`src/rtl/mar_ctrl_pkg.sv`:
```
// mar_ctrl_pkg: shared types and constants for the MAR load sequencer.
//   state_e     - sequencer FSM states (IDLE, LOAD, ACK)
//   MAR_SEL_W   - width of the MAR nibble select field
//   MAX_NIBBLES - largest address the MAR can hold, in nibbles
//   REQ_IDX_W   - width of a requester index (up to 4 requesters)
//   lowest_nib  - index of the lowest set bit of a nibble mask
package mar_ctrl_pkg;

  typedef enum logic [1:0] {
    IDLE = 2'd0,
    LOAD = 2'd1,
    ACK  = 2'd2
  } state_e;

  localparam int MAR_SEL_W   = 2;
  localparam int MAX_NIBBLES = 4;
  localparam int REQ_IDX_W   = 2;

  // Scanning downward leaves the lowest set index as the final assignment.
  function automatic logic [MAR_SEL_W-1:0] lowest_nib(input logic [MAX_NIBBLES-1:0] m);
    lowest_nib = '0;
    for (int i = MAX_NIBBLES - 1; i >= 0; i--) begin
      if (m[i]) lowest_nib = MAR_SEL_W'(i);
    end
  endfunction

endpackage

```
`src/rtl/mar_load_sequencer_if.sv`:
```
// mar_load_sequencer_if: requester bus plus MAR drive signals.
//   req/addr_in          - requester levels and flattened addresses
//   gnt/done/busy        - completion acknowledge and status
//   mar_d/mar_sel/mar_g* - nibble data, select, strobe and active-low enables
// Modports: master (address-source side), slave (sequencer side).
interface mar_load_sequencer_if
  import mar_ctrl_pkg::*;
#(
  parameter int NUM_REQ = 3,
  parameter int NIBBLES = 4,
  parameter int NIB_W   = 4
);
  logic [NUM_REQ-1:0]               req;
  logic [NUM_REQ*NIBBLES*NIB_W-1:0] addr_in;
  logic [NUM_REQ-1:0]               gnt;
  logic                             done;
  logic                             busy;
  logic [NIB_W-1:0]                 mar_d;
  logic [MAR_SEL_W-1:0]             mar_sel;
  logic                             mar_g;
  logic                             mar_g1;
  logic                             mar_g2;

  modport master (
    output req, addr_in,
    input  gnt, done, busy, mar_d, mar_sel, mar_g, mar_g1, mar_g2
  );

  modport slave (
    input  req, addr_in,
    output gnt, done, busy, mar_d, mar_sel, mar_g, mar_g1, mar_g2
  );
endinterface

```
`src/rtl/rr_arbiter.sv`:
```
// rr_arbiter: combinational round-robin picker.
//   req     - request vector, bit i = requester i
//   ptr     - index of the highest-priority requester this round
//   win_oh  - one-hot winner (zero when no request)
//   win_idx - winner index (zero when no request)
module rr_arbiter
  import mar_ctrl_pkg::*;
#(
  parameter int N = 3
) (
  input  logic [N-1:0]         req,
  input  logic [REQ_IDX_W-1:0] ptr,
  output logic [N-1:0]         win_oh,
  output logic [REQ_IDX_W-1:0] win_idx
);
  int   cand;
  logic found;

  // Walk upward from ptr with wrap; the first requester found wins.
  always_comb begin
    win_oh  = '0;
    win_idx = '0;
    found   = 1'b0;
    cand    = 0;
    for (int off = 0; off < N; off++) begin
      cand = (int'(ptr) + off) % N;
      if (!found && req[cand]) begin
        found        = 1'b1;
        win_oh[cand] = 1'b1;
        win_idx      = REQ_IDX_W'(cand);
      end
    end
  end
endmodule

```
`src/rtl/mar_load_sequencer.sv`:
```
// mar_load_sequencer: shares a nibble-loaded MAR between NUM_REQ requesters.
// Round-robin picks a requester, latches its full address, writes it into
// the MAR one nibble per clock, then pulses gnt/done to that requester.
//   clk, rst - clock and asynchronous active-high reset
//   bus      - mar_load_sequencer_if.slave (requests, acknowledge, MAR drive)
// Optional build macro MAR_SKIP_UNCHANGED_EN: keep a mirror of the MAR and
// only strobe nibbles that differ from it; an unchanged address acks at once.
module mar_load_sequencer
  import mar_ctrl_pkg::*;
#(
  parameter int NUM_REQ = 3,
  parameter int NIBBLES = 4,
  parameter int NIB_W   = 4
) (
  input  logic                        clk,
  input  logic                        rst,
  mar_load_sequencer_if.slave         bus
);
  localparam int ADDR_W = NIBBLES * NIB_W;

  state_e               state_q, state_d;
  logic [NUM_REQ-1:0]   gnt_q, gnt_d;
  logic                 done_q, done_d;
  logic                 busy_q, busy_d;
  logic [NIB_W-1:0]     mar_d_q, mar_d_d;
  logic                 mar_g_q, mar_g_d;
  logic                 mar_g1_q, mar_g1_d;
  logic                 mar_g2_q, mar_g2_d;
  logic [REQ_IDX_W-1:0] ptr_q, ptr_d;
  logic [REQ_IDX_W-1:0] win_q, win_d;
  logic [MAR_SEL_W-1:0] nib_cnt_q, nib_cnt_d;
  logic [ADDR_W-1:0]    shadow_q, shadow_d;
  logic [NIBBLES-1:0]   pend_q, pend_d;     // nibbles still to be strobed

  logic [NUM_REQ-1:0]   arb_oh;
  logic [REQ_IDX_W-1:0] arb_idx;
  logic [ADDR_W-1:0]    win_addr;
  logic [ADDR_W-1:0]    src;
  logic [NIBBLES-1:0]   mask;
  logic                 do_strobe;
  logic [MAR_SEL_W-1:0] sidx;

  rr_arbiter #(.N(NUM_REQ)) u_arb (
    .req     (bus.req),
    .ptr     (ptr_q),
    .win_oh  (arb_oh),
    .win_idx (arb_idx)
  );

  assign win_addr = bus.addr_in[int'(arb_idx)*ADDR_W +: ADDR_W];

`ifdef MAR_SKIP_UNCHANGED_EN
  logic [ADDR_W-1:0]  mirror_q, mirror_d;
  logic               mirror_valid_q, mirror_valid_d;
  logic [NIBBLES-1:0] diff;

  // Until the first load completes the MAR contents are unknown.
  always_comb begin
    diff = '0;
    for (int i = 0; i < NIBBLES; i++) begin
      diff[i] = !mirror_valid_q ||
                (win_addr[i*NIB_W +: NIB_W] != mirror_q[i*NIB_W +: NIB_W]);
    end
  end
`endif

  // Next-state logic: outputs are computed for the cycle after the edge.
  always_comb begin
    state_d   = state_q;
    ptr_d     = ptr_q;
    win_d     = win_q;
    nib_cnt_d = nib_cnt_q;
    shadow_d  = shadow_q;
    pend_d    = pend_q;
    mar_d_d   = mar_d_q;
    gnt_d     = '0;
    done_d    = 1'b0;
    mar_g_d   = 1'b0;
    mar_g1_d  = 1'b1;
    mar_g2_d  = 1'b1;
    src       = shadow_q;
    mask      = pend_q;
    do_strobe = 1'b0;
    sidx      = '0;
`ifdef MAR_SKIP_UNCHANGED_EN
    mirror_d       = mirror_q;
    mirror_valid_d = mirror_valid_q;
`endif

    case (state_q)
      IDLE: begin
        if (|bus.req) begin
          win_d    = arb_idx;
          shadow_d = win_addr;
          src      = win_addr;
`ifdef MAR_SKIP_UNCHANGED_EN
          mask     = diff;
`else
          mask     = '1;
`endif
          if (mask == '0) begin
            state_d = ACK;
            gnt_d   = arb_oh;
            done_d  = 1'b1;
`ifdef MAR_SKIP_UNCHANGED_EN
            mirror_valid_d = 1'b1;
`endif
          end else begin
            do_strobe = 1'b1;
          end
        end
      end
      LOAD: begin
        if (pend_q == '0) begin
          state_d = ACK;
          gnt_d   = NUM_REQ'(1) << win_q;
          done_d  = 1'b1;
`ifdef MAR_SKIP_UNCHANGED_EN
          mirror_valid_d = 1'b1;
`endif
        end else begin
          do_strobe = 1'b1;
        end
      end
      ACK: begin
        state_d = IDLE;
        ptr_d   = (int'(win_q) == NUM_REQ - 1) ? '0 : win_q + REQ_IDX_W'(1);
      end
      default: state_d = IDLE;
    endcase

    // Strobe the lowest pending nibble and retire it from the mask.
    if (do_strobe) begin
      sidx      = lowest_nib(MAX_NIBBLES'(mask));
      state_d   = LOAD;
      nib_cnt_d = sidx;
      mar_d_d   = src[int'(sidx)*NIB_W +: NIB_W];
      mar_g_d   = 1'b1;
      mar_g1_d  = 1'b0;
      mar_g2_d  = 1'b0;
      pend_d    = mask & ~(NIBBLES'(1) << sidx);
`ifdef MAR_SKIP_UNCHANGED_EN
      mirror_d[int'(sidx)*NIB_W +: NIB_W] = src[int'(sidx)*NIB_W +: NIB_W];
`endif
    end

    busy_d = (state_d != IDLE);
  end

  always_ff @(posedge clk or posedge rst) begin
    if (rst) begin
      state_q   <= IDLE;
      gnt_q     <= '0;
      done_q    <= 1'b0;
      busy_q    <= 1'b0;
      mar_d_q   <= '0;
      mar_g_q   <= 1'b0;
      mar_g1_q  <= 1'b1;
      mar_g2_q  <= 1'b1;
      ptr_q     <= '0;
      win_q     <= '0;
      nib_cnt_q <= '0;
      shadow_q  <= '0;
      pend_q    <= '0;
`ifdef MAR_SKIP_UNCHANGED_EN
      mirror_q       <= '0;
      mirror_valid_q <= 1'b0;
`endif
    end else begin
      state_q   <= state_d;
      gnt_q     <= gnt_d;
      done_q    <= done_d;
      busy_q    <= busy_d;
      mar_d_q   <= mar_d_d;
      mar_g_q   <= mar_g_d;
      mar_g1_q  <= mar_g1_d;
      mar_g2_q  <= mar_g2_d;
      ptr_q     <= ptr_d;
      win_q     <= win_d;
      nib_cnt_q <= nib_cnt_d;
      shadow_q  <= shadow_d;
      pend_q    <= pend_d;
`ifdef MAR_SKIP_UNCHANGED_EN
      mirror_q       <= mirror_d;
      mirror_valid_q <= mirror_valid_d;
`endif
    end
  end

  assign bus.gnt     = gnt_q;
  assign bus.done    = done_q;
  assign bus.busy    = busy_q;
  assign bus.mar_d   = mar_d_q;
  assign bus.mar_sel = nib_cnt_q;
  assign bus.mar_g   = mar_g_q;
  assign bus.mar_g1  = mar_g1_q;
  assign bus.mar_g2  = mar_g2_q;
endmodule

```
`src/flat_wrapper.sv`:
```
// flat-port wrapper written by rule: the top's interface ports become plain ports
module mar_load_sequencer_flat import mar_ctrl_pkg::*;
#(
  parameter int NUM_REQ = 3,
  parameter int NIBBLES = 4,
  parameter int NIB_W   = 4
)
  (clk, rst, bus_req, bus_addr_in, bus_gnt, bus_done, bus_busy, bus_mar_d, bus_mar_sel, bus_mar_g, bus_mar_g1, bus_mar_g2);
  mar_load_sequencer_if #(.NUM_REQ(NUM_REQ), .NIBBLES(NIBBLES), .NIB_W(NIB_W)) bus_i ();
  input  logic clk;
  input  logic rst;
  input wire logic [$bits(bus_i.req)-1:0] bus_req;
  input wire logic [$bits(bus_i.addr_in)-1:0] bus_addr_in;
  output wire logic [$bits(bus_i.gnt)-1:0] bus_gnt;
  output wire logic [$bits(bus_i.done)-1:0] bus_done;
  output wire logic [$bits(bus_i.busy)-1:0] bus_busy;
  output wire logic [$bits(bus_i.mar_d)-1:0] bus_mar_d;
  output wire logic [$bits(bus_i.mar_sel)-1:0] bus_mar_sel;
  output wire logic [$bits(bus_i.mar_g)-1:0] bus_mar_g;
  output wire logic [$bits(bus_i.mar_g1)-1:0] bus_mar_g1;
  output wire logic [$bits(bus_i.mar_g2)-1:0] bus_mar_g2;
  assign bus_i.req = bus_req;
  assign bus_i.addr_in = bus_addr_in;
  assign bus_gnt = bus_i.gnt;
  assign bus_done = bus_i.done;
  assign bus_busy = bus_i.busy;
  assign bus_mar_d = bus_i.mar_d;
  assign bus_mar_sel = bus_i.mar_sel;
  assign bus_mar_g = bus_i.mar_g;
  assign bus_mar_g1 = bus_i.mar_g1;
  assign bus_mar_g2 = bus_i.mar_g2;
  mar_load_sequencer #(.NUM_REQ(NUM_REQ), .NIBBLES(NIBBLES), .NIB_W(NIB_W)) u_core (.clk(clk), .rst(rst), .bus(bus_i));
endmodule
```
`config.mk`:
```
export PLATFORM = ihp-sg13g2
export DESIGN_NAME = mar_load_sequencer_flat
export DESIGN_NICKNAME = d
export VERILOG_FILES = /design/src/rtl/mar_ctrl_pkg.sv /design/src/rtl/mar_load_sequencer_if.sv /design/src/rtl/rr_arbiter.sv /design/src/rtl/mar_load_sequencer.sv /design/src/flat_wrapper.sv
export SDC_FILE = /design/constraint.sdc
export NUM_CORES = 1
export LEC_CHECK = 0
export BUFFER_PORTS_ARGS = -buffer_cell sg13g2_buf_2
export CAP_MARGIN = 30
export CORE_MARGIN = 22
export CORE_UTILIZATION = 45
export DETAILED_ROUTE_END_ITERATION = 10
export PLACE_DENSITY_LB_ADDON = 0.12
export SYNTH_ARGS = -nofsm -noshare
export SYNTH_HDL_FRONTEND = slang
export SYNTH_SLANG_ARGS = --single-unit
export TNS_END_PERCENT = 100
```
`constraint.sdc`:
```
create_clock -name clk -period 1.5 [get_ports clk]
set_input_delay 0.075 -clock clk [delete_from_list [all_inputs] [get_ports clk]]
set_output_delay 0.075 -clock clk [all_outputs]
set_load 0.005 [all_outputs]
```
==> results_dict.tcl, run 1 <==
set metrics [dict create \
    firstDrtPassIters 4 \
    antenna_left 0 \
    cts_sinks 32 \
    grt_pass1_wl_mm 10.7 \
    crit_path_max_incr_delay_ns 0.25 \
    ctsHoldBuffers 0 \
    crit_chain "nand2b_1 > nand3_1 > buf_1 > mux2_1 > a21o_1" \
    syn_nets 242 \
    slowest_stage "buf_1" \
    nNetsFinal 329 \
    postCtsSetupBuffers 0 \
    hold_depth 3 \
    synth_seq_area_share_pct 49.4 \
    area_growth_pct 23.8 \
    path_buf_inv 1 \
    syn-cell-area_sq_um 3180 \
    syn_avg_cell_area_sq_um 16.8 \
    max_freq_ghz 0.841 \
    grt_overflow 0 \
    crit_fanout 8 \
    yosysTopAreaCell "dfrbpq_1" \
    vias 1522 \
    fp.coreArea_sq_um 6950 \
    row_count 22 \
    setup_viol_count_final 0 \
    relSlewSlack_pct 88.3 \
    start_util_pct 45.7 \
    ctsResizeCount 0 \
    final_cell_count_no_fill 274 \
    io_pins 67 \
    dp_hpwl_mm 5.84 \
    finalCritPeriodShare_pct 79.3 \
    skew_ns 0.00526 \
    drc 0 \
    fanout_violations 0 \
    routabilityCongestion 0.546 \
    grt_pass1_vias 1625 \
    first_iter_violations 69 \
    crit_path_start_kind "flip-flop" \
    setup_tns_ns 0 \
    fin_total_pwr_w 0.00342 \
    crit_arrival_ns 1.29 \
    htreeDepth 3 \
    cellPowerDensity_nw_per_um2 871 \
    path_depth 5 \
    track_usage_pct 6.17 \
    worstHoldPathType "input port to flip-flop" \
    ctsLongestPathBuffers 2 \
    outcome "finished, final reports clean" \
    numCtsBuffers 9 \
    critPathKind "flip-flop to flip-flop" \
    worstSetupEndpointType "flip-flop" \
    crit_family "simple AND/OR/NAND/NOR gates" \
    worst_pin_slew_ns 0.292 \
    drive_gt1_share_pct 28.1 \
    path_clk_slew_ns 0.04 \
    leakage_nw 206 \
    synth_cells 189 \
    rsz0062_at_grt "false" \
    antenna_found_initial 0 \
    taps 0 \
    whs_ns 0.0917 \
    yosysTopAreaCellShare_pct 49.4 \
    die_height_microns 128 \
    r2r_cells 5 \
    ys_ff_latch 32 \
    cts_tree "built" \
    finalCriticalPeriod_ns 1.19 \
    cts_root_buf "buf_4" \
    synth_warnings 1 \
    clk_latency_ns 0.22 \
    die_x_microns 128 \
    irDropWorstVdd_mv 6.96 \
    via_per_inst 5.55 \
    hold_viol_final 0 \
    r2r_setup_slack_ns 0.31 \
    drv_slew 0 \
    placed_cells 265 \
    drt-wirelength-per-cell_microns 26.0 \
    dieArea_sq_um 16400 \
    wl_mm 7.11 \
    antenna_cells 0 \
    grt_max_degree 9 \
    worstPathRequired_ns 1.60 \
    ys_top_cells_by_area "dfrbpq_1, o21ai_1, mux2_1, nand2_1, a21o_1" \
    drv_cap 0 \
    numPortBuffers 66 \
    ys_types 22 \
]
-- layer usage --
layer   global-route usage [%]  vias up  wire length [microns]
Metal2                    16.8      649                   4180
Metal1                       -      861                      -
Metal5                       0        -                      0
Metal4                       0        0                     63
Metal3                    8.90       12                   2870
-- report_power, final --
group	internal [W]	total, W	switching [W]
clock	0.000219	0.000404	0.000185
sequential	0.00169	0.00186	0.000166
combinational	0.000547	0.00116	0.000616
-- cell usage after synthesis, drive strengths merged --
cell / instances
a221oi: 5
nand2b: 4
dfrbpq: 32
or4: 1
a21o: 14
a21oi: 4
a22oi: 8
nand2: 33
nand3: 1
buf: 13
inv: 9
and3: 5
nor2b: 6
nor2: 3
mux2: 14
o21ai: 32
or3: 2
nor3: 3
-- kinds of logic (layout without fill, tap and decap cells) --
family | count (synthesis) | count (layout) | synth area share (%)
buffers and inverters | 22 | 107 | 6.00
and+or+nand+nor | 58 | 58 | 15.7
muxes | 14 | 14 | 8.00
DFF | 32 | 32 | 49.4
AOI/OAI and AO/OA | 63 | 63 | 20.9
-- path summary, 6_finish.rpt --
kind	endpoint	from
worst min-delay path	u_core.bus.mar_d[2]$_DFFE_PP0P_	bus_addr_in[34]
worst max-delay path	u_core.shadow_q[11]$_DFF_PP0_	u_core.ptr_q[0]$_DFFE_PP0P_
worst max register to register	u_core.shadow_q[11]$_DFF_PP0_	u_core.ptr_q[0]$_DFFE_PP0P_
worst min register to register	u_core.win_q[0]$_DFFE_PP0P_	u_core.win_q[0]$_DFFE_PP0P_
min in group asynchronous	u_core.bus.mar_sel[1]$_DFFE_PP0P_	rst
max in group asynchronous	u_core.bus.gnt[2]$_DFF_PP0_	rst
-- sequential cells by signal, summed over array words and instances, names as in the netlist, 2 cells and up --
register,flops
u_core.bus.gnt,3
u_core.bus.mar_d,4
u_core.bus.mar_sel,2
u_core.pend_q,3
u_core.ptr_q,2
u_core.shadow_q,12
u_core.win_q,2
-- final cells by class --
type / instances / area [sq um]
Fill cell: 411 / 3010
Clock buffer: 9 / 131
Sequential cell: 32 / 1570
Inverter: 9 / 49.0
Multi-Input combinational cell: 135 / 1420
Timing Repair Buffer: 89 / 767
-- worst reg2reg max path, delay by kind of cell, from the launching register on --
| kind | cells | stage delay [ns] |
|---|---|---|
| mux | 1 | 0.22 |
| buf+inv | 1 | 0.25 |
| simple gates | 2 | 0.28 |
| compound gates | 1 | 0.12 |
| flops | 1 | 0.21 |
-- cells in the final DEF, fill, tap and decap left out --
master	instances
a21oi_1	4
o21ai_1	32
dfrbpq_1	32
mux2_1	14
nand2_1	33
a221oi_1	5
buf_1	22
a22oi_1	8
nand2b_1	4
nor2_1	3
buf_4	9
nor2b_1	6
and3_1	5
or3_1	2
inv_1	9
nor3_1	2
nand3_1	1
or4_1	1
a21o_1	14
buf_2	67
nor3_2	1
-- stage by stage --
step           setup slack, ns  instance area (sq um)  utilization, %
6_report                 0.311                   3930            56.6
5_1_grt                  0.213                   3930            56.6
4_1_cts                  0.318                   3930            56.6
3_5_place_dp             0.332                   3800            54.7
3_3_place_gp             0.349                   3800            54.7
2_1_floorplan            0.436                   3180               -
Note: power is estimated with default switching activity, not from simulation.
==> inputs of run 2 (changes only) <==
ABC_AREA = 1   (was default)
CORE_ASPECT_RATIO = 0.5   (was default)
clock period = 1.05 ns   (was 1.5 ns; I/O delays follow)
==> results_dict.tcl, run 2 <==
set metrics [dict create \
    syn_avg_cell_area_sq_um 13.4 \
    worst_slack_ns -0.507 \
    switchingPower_w 0.00256 \
    finalCriticalPeriod_ns 1.56 \
    start_util_pct 47.1 \
    drv_slew 0 \
    register_area_sq_um 1770 \
    fp.coreArea_sq_um 8570 \
    die_height_microns 111 \
    multiInputGateArea_sq_um 2140 \
    layout_commonest_cell "buf_1" \
    ctsHoldBuffers 0 \
    top_register "u_core.shadow_q" \
    routabilityCongestion 0.549 \
    worstPathRequired_ns 1.16 \
    syn-cell-area_sq_um 4040 \
    fin_util_pct 69.4 \
    yosysTopAreaCell "dfrbpq_1" \
    first_iter_violations 140 \
    wl_mm 10.4 \
    largest_register_ffs 16 \
    crit_path_start_kind "flip-flop" \
    max_freq_ghz 0.642 \
    ys_types 24 \
    track_usage_pct 7.21 \
    clk_latency_ns 0.22 \
    pwr-share-comb_pct 54.1 \
    whs_ns 0.124 \
    grt_overflow 0 \
    dp_hpwl_mm 8.11 \
    via_per_inst 5.14 \
    irDropWorstVdd_mv 30.1 \
    ctsLongestPathBuffers 2 \
    drt-wirelength-per-cell_microns 21.4 \
    path_clk_slew_ns 0.04 \
    setup_tns_ns -7.93 \
    leakage_nw 206 \
    row_count 17 \
    placed_area_sq_um 5310 \
    cellPowerDensity_nw_per_um2 1310 \
    finalCritPeriodShare_pct 148 \
    final_cell_count_no_fill 486 \
    layout_common_cells "buf_1, buf_2, nand3_1, nand2b_1, dfrbpq_1" \
    crit_arrival_ns 1.66 \
    dieArea_sq_um 19700 \
    numPortBuffers 66 \
    worstSetupEndpointType "flip-flop" \
    seqPwrFrac_pct 37.2 \
    antenna_left 0 \
    pwr-share-clk_pct 8.8 \
    netlist_top_cells_count "nand3_1, nand2_1, dfrbpq_1" \
    grt_pass1_vias 2582 \
    area_growth_pct 47.5 \
    final_area_sq_um 5950 \
    cts_root_buf "buf_4" \
    ys_ff_latch 36 \
    rsz0062_at_grt "true" \
    vias 2496 \
    firstDrtPassIters 6 \
    critPathKind "flip-flop to flip-flop" \
    sw_frac_of_total_pct 33.0 \
    ys.flop_type "dfrbpq_1" \
    nNetsFinal 534 \
    p_int_w 0.00521 \
    ys_top_cells_by_area "dfrbpq_1, nand3_1, nand2_1, nand2b_1, a21oi_1" \
    antenna_found_initial 0 \
    relSlewSlack_pct 90.4 \
    fanout_violations 0 \
    cts_sinks 36 \
    grt_max_degree 9 \
    syn_nets 354 \
    antenna_cells 0 \
    synth_seq_area_share_pct 43.7 \
    worst_pin_slew_ns 0.240 \
    drc 0 \
    skew_ns 0.00632 \
    yosysMostFrequentCell "nand3_1" \
    die_x_microns 178 \
    fillers 450 \
    cts_tree "built" \
    hold_viol_final 0 \
    drv_cap 0 \
    yosysTopAreaCellShare_pct 43.7 \
    setup_viol_count_final 22 \
    io_pins 67 \
    placed_cells 444 \
    crit_fanout 6 \
    grt_pass1_wl_mm 16.1 \
    worstHoldPathType "input port to flip-flop" \
    drive_gt1_share_pct 33.5 \
    violations "negative setup slack" \
    synth_warnings 1 \
    htreeDepth 3 \
    outcome "finished with violations" \
    numCtsBuffers 9 \
    synth_cells 301 \
    taps 0 \
]
-- run 2: changes by cell type after synthesis, sizes merged, moves of 18 or more --
cell	before	now
nand2b	4	34
inv	9	29
a21oi	4	24
o21ai	32	4
nor2	3	21
nand3	1	49
-- run 2: power groups by stage --
stage	Clock, W	Combinational (W)	Sequential [W]
2_1_floorplan	0	0.00202	0.00288
3_3_place_gp	0	0.00336	0.00289
3_5_place_dp	0	0.00346	0.00291
4_1_cts	0.000694	0.00378	0.00289
5_1_grt	0.000740	0.00462	0.00293
6_report	0.000681	0.00420	0.00289
-- run 2: critical path, cell delays in order (launching register included) --
cell and delay (ns):
dfrbpq_2 0.23, buf_1 0.10, xnor2_1 0.15, buf_1 0.13, nand2_2 0.06, nor2b_1 0.08
nand3_1 0.05, nand2_2 0.09, buf_4 0.11, a21oi_1 0.09, nand2_2 0.08, nand3_1 0.05
nand2_1 0.07, nor2b_1 0.09, a21oi_2 0.07
-- run 2: layout make-up --
| cell class | count | share of cell area [%] |
|---|---|---|
| clock buffer | 12 | 2.56 |
| inverter | 29 | 3.05 |
| multi-input combinational | 224 | 36.0 |
| clock inverter | 4 | 0.366 |
| timing repair buffer | 181 | 28.3 |
| sequential | 36 | 29.7 |
-- run 2: path summary, 6_finish.rpt --
path	startpoint	endpoint	slack (ns)	cells past startpoint
min in group asynchronous	rst	u_core.shadow_q[8]$_DFF_PP0_	0.16	2
min	bus_addr_in[38]	u_core.shadow_q[6]$_DFF_PP0_	0.12	4
max	u_core.ptr_q[0]$_DFFE_PP0P_	u_core.bus.mar_d[0]$_DFFE_PP0P_	-0.51	14
max in group asynchronous	rst	u_core.shadow_q[0]$_DFF_PP0_	0.58	3
max reg2reg	u_core.ptr_q[0]$_DFFE_PP0P_	u_core.bus.mar_d[0]$_DFFE_PP0P_	-0.51	14
min reg2reg	u_core.bus.mar_sel[1]$_DFFE_PP0P_	u_core.bus.mar_sel[1]$_DFFE_PP0P_	0.29	2
-- run 2: cells by family (layout without fill, tap and decap cells) --
group / Yosys count / in the layout / share of synthesized area (%)
compound gates: 30 / 30 / 6.97
xor+xnor: 1 / 1 / 0.360
mux: 1 / 1 / 0.450
buf+inv: 41 / 226 / 7.10
simple gates: 192 / 192 / 41.4
flops: 36 / 36 / 43.7
-- run 2: timing repair --
action	4_1_cts	5_1_grt
endpoints found under the setup margin	26	25
gates cloned	0	0
pin swaps	9	15
hold endpoints to repair	0	0
gates resized for setup	21	40
setup buffers	15	19
-- run 2: metal layers --
metal | wire, microns | vias to the layer above | global-route usage [%] | share of wire (%)
Metal3 | 4350 | 42 | 11.5 | 42
Metal2 | 5870 | 1081 | 18.1 | 57
Metal5 | 0 | - | 0 | 0
Metal4 | 169 | 0 | 0 | 1.6
Metal1 | - | 1373 | - | -
-- run 2: stage by stage --
stage	total power, W	setup slack, ns
3_3_place_gp	0.00625	-0.384
4_1_cts	0.00737	-0.415
6_report	0.00778	-0.507
5_1_grt	0.00828	-0.623
2_1_floorplan	0.00489	-0.230
3_5_place_dp	0.00636	-0.483
==> inputs of run 3 (changes only) <==
CAP_MARGIN = default   (was 30)
CORE_MARGIN = default   (was 22)
PLACE_DENSITY = 0.73   (was default)
PLACE_DENSITY_LB_ADDON = default   (was 0.12)
==> results_dict.tcl, run 3 (synthesis gave the netlist of run 2 again) <==
set metrics [dict create \
    grt_overflow 0 \
    crit_arrival_ns 1.54 \
    grt_pass1_vias 2627 \
    path_clk_slew_ns 0.04 \
    fanout_violations 0 \
    worstPathRequired_ns 1.15 \
    drive_gt1_share_pct 36.0 \
    worstSetupEndpointType "flip-flop" \
    critPathKind "flip-flop to flip-flop" \
    track_usage_pct 8.19 \
    cts_root_buf "buf_4" \
    worstHoldPathType "input port to asynchronous set/reset pin" \
    finalCriticalPeriod_ns 1.45 \
    dp_slack_ns -0.401 \
    firstDrtPassIters 4 \
    clk_latency_ns 0.22 \
    numPortBuffers 66 \
    drv_slew 0 \
    crit_fanout 8 \
    pwr-share-clk_pct 8.8 \
    irDropWorstVdd_mv 32.9 \
    max_freq_ghz 0.692 \
    row_count 17 \
    final_cell_count_no_fill 481 \
    wl_metal3_mm 4.20 \
    io_pins 67 \
    setup_tns_ns -5.86 \
    wl_metal4_microns 376 \
    crit_family "simple AND/OR/NAND/NOR gates" \
    placed_cells 446 \
    crit_chain "buf_1 > nand3_1 > buf_1 > nand2_1 > nor2b_1 > nor2_1 > nand3_1 > nand2_2 > buf_8 > a21oi_2 > nand2_2 > nand3_1 > nand2_1 > nand2_2 > a21oi_2" \
    slowest_stage "dfrbpq_2" \
    grt_max_degree 9 \
    p_int_w 0.00523 \
    fillers 413 \
    worst_slack_ns -0.396 \
    path_buf_inv 3 \
    antenna_left 0 \
    cts_tree "built" \
    pwr-share-comb_pct 54.5 \
    area_growth_pct 49.2 \
    top_register "u_core.shadow_q" \
    crit_path_max_incr_delay_ns 0.24 \
    drc 0 \
    violations "negative setup slack" \
    grt_pass1_wl_mm 16.3 \
    dp_hpwl_mm 7.96 \
    layout_commonest_cell "buf_1" \
    ctsLongestPathBuffers 2 \
    first_iter_violations 135 \
    sw_frac_of_total_pct 33.6 \
    switchingPower_w 0.00265 \
    routed.top_layer "Metal5" \
    relSlewSlack_pct 89.8 \
    cellPowerDensity_nw_per_um2 1310 \
    antenna_found_initial 0 \
    leakage_nw 209 \
    outcome "finished with violations" \
    wl_mm 10.5 \
    setup_viol_count_final 22 \
    dieArea_sq_um 17200 \
    via_per_inst 5.30 \
    die_height_microns 102 \
    antenna_cells 0 \
    finalCritPeriodShare_pct 138 \
    fp.coreArea_sq_um 8570 \
    vias 2551 \
    crit_path_start_kind "flip-flop" \
    rsz0062_at_grt "true" \
    ctsHoldBuffers 0 \
    hold_viol_final 0 \
    numCtsBuffers 9 \
    layout_common_cells "buf_1, buf_2, nand3_1, nand2b_1, dfrbpq_1" \
    htreeDepth 3 \
    skew_ns 0.00642 \
    taps 0 \
    routabilityCongestion 0.556 \
    drv_cap 0 \
    fin_util_pct 70.2 \
    die_x_microns 169 \
    wl_metal2_mm 5.84 \
    drt-wirelength-per-cell_microns 21.8 \
    cts_sinks 36 \
    largest_register_ffs 16 \
    start_util_pct 47.1 \
    placed_area_sq_um 5350 \
    worst_pin_slew_ns 0.255 \
    seqPwrFrac_pct 36.7 \
    final_area_sq_um 6020 \
    nNetsFinal 529 \
]
[run 3: cell count changes in the layout (fill, tap and decap cells not counted), sizes merged]
cell,change
buf,-5
[run 3: what timing repair did]
| action | in CTS | in global routing |
|---|---|---|
| gates resized for setup | 31 | 45 |
| setup buffers | 15 | 8 |
| setup endpoints to repair | 27 | 26 |
| pin swaps | 29 | 27 |
| gates cloned | 0 | 0 |
[run 3: metrics by stage]
step	power, W	hold slack, ns
after global routing	0.00845	0.0653
after CTS	0.00746	0.0710
after floorplan	0.00489	0.208
after detailed placement	0.00640	0.275
final	0.00788	0.0830
after global placement	0.00628	0.271
[run 3: power by group through the flow]
stage / sequential, W / combinational (W) / clock, W
after detailed placement: 0.00290 / 0.00350 / 0
after global routing: 0.00293 / 0.00475 / 0.000775
final: 0.00289 / 0.00430 / 0.000693
after global placement: 0.00289 / 0.00339 / 0
after floorplan: 0.00288 / 0.00202 / 0
after CTS: 0.00289 / 0.00387 / 0.000707
[run 3: worst register-to-register path: cells and delay by family, from the launching register on]
family	cells	stage delay, ns
flip-flops	1	0.24
AND/OR/NAND/NOR	10	0.65
AO/OA/AOI/OAI	2	0.13
buffers and inverters	3	0.29
[run 3: final cells by class]
cell class	instances	area (sq um)	area share [%]
flip-flops and latches	36	1770	29.4
multi-input cells	224	2200	36.6
repair buffers	176	1690	28.1
clock inverters	4	21.8	0.362
inverters	29	185	3.07
clock buffers	12	152	2.53
[run 3: metal layers]
metal / up-vias / GRT usage, %
Metal1: 1360 / -
Metal4: 4 / 0.106
Metal3: 70 / 12.3
Metal5: - / 0
Metal2: 1117 / 21.5
[run 3: path summary, 6_finish.rpt]
| kind | from | endpoint | slack, ns | cells past startpoint |
|---|---|---|---|---|
| setup / recovery | u_core.ptr_q[0]$_DFFE_PP0P_ | u_core.bus.mar_d[1]$_DFFE_PP0P_ | -0.40 | 15 |
| hold / removal | rst | u_core.bus.mar_g2$_DFF_PP1_ | 0.08 | 2 |
| setup reg to reg | u_core.ptr_q[0]$_DFFE_PP0P_ | u_core.bus.mar_d[1]$_DFFE_PP0P_ | -0.40 | 15 |
| hold reg to reg | u_core.win_q[0]$_DFFE_PP0P_ | u_core.bus.gnt[2]$_DFF_PP0_ | 0.29 | 1 |
| max in group asynchronous | rst | u_core.bus.mar_d[0]$_DFFE_PP0P_ | 0.61 | 4 |
| min in group clk | bus_addr_in[32] | u_core.shadow_q[0]$_DFF_PP0_ | 0.13 | 4 |
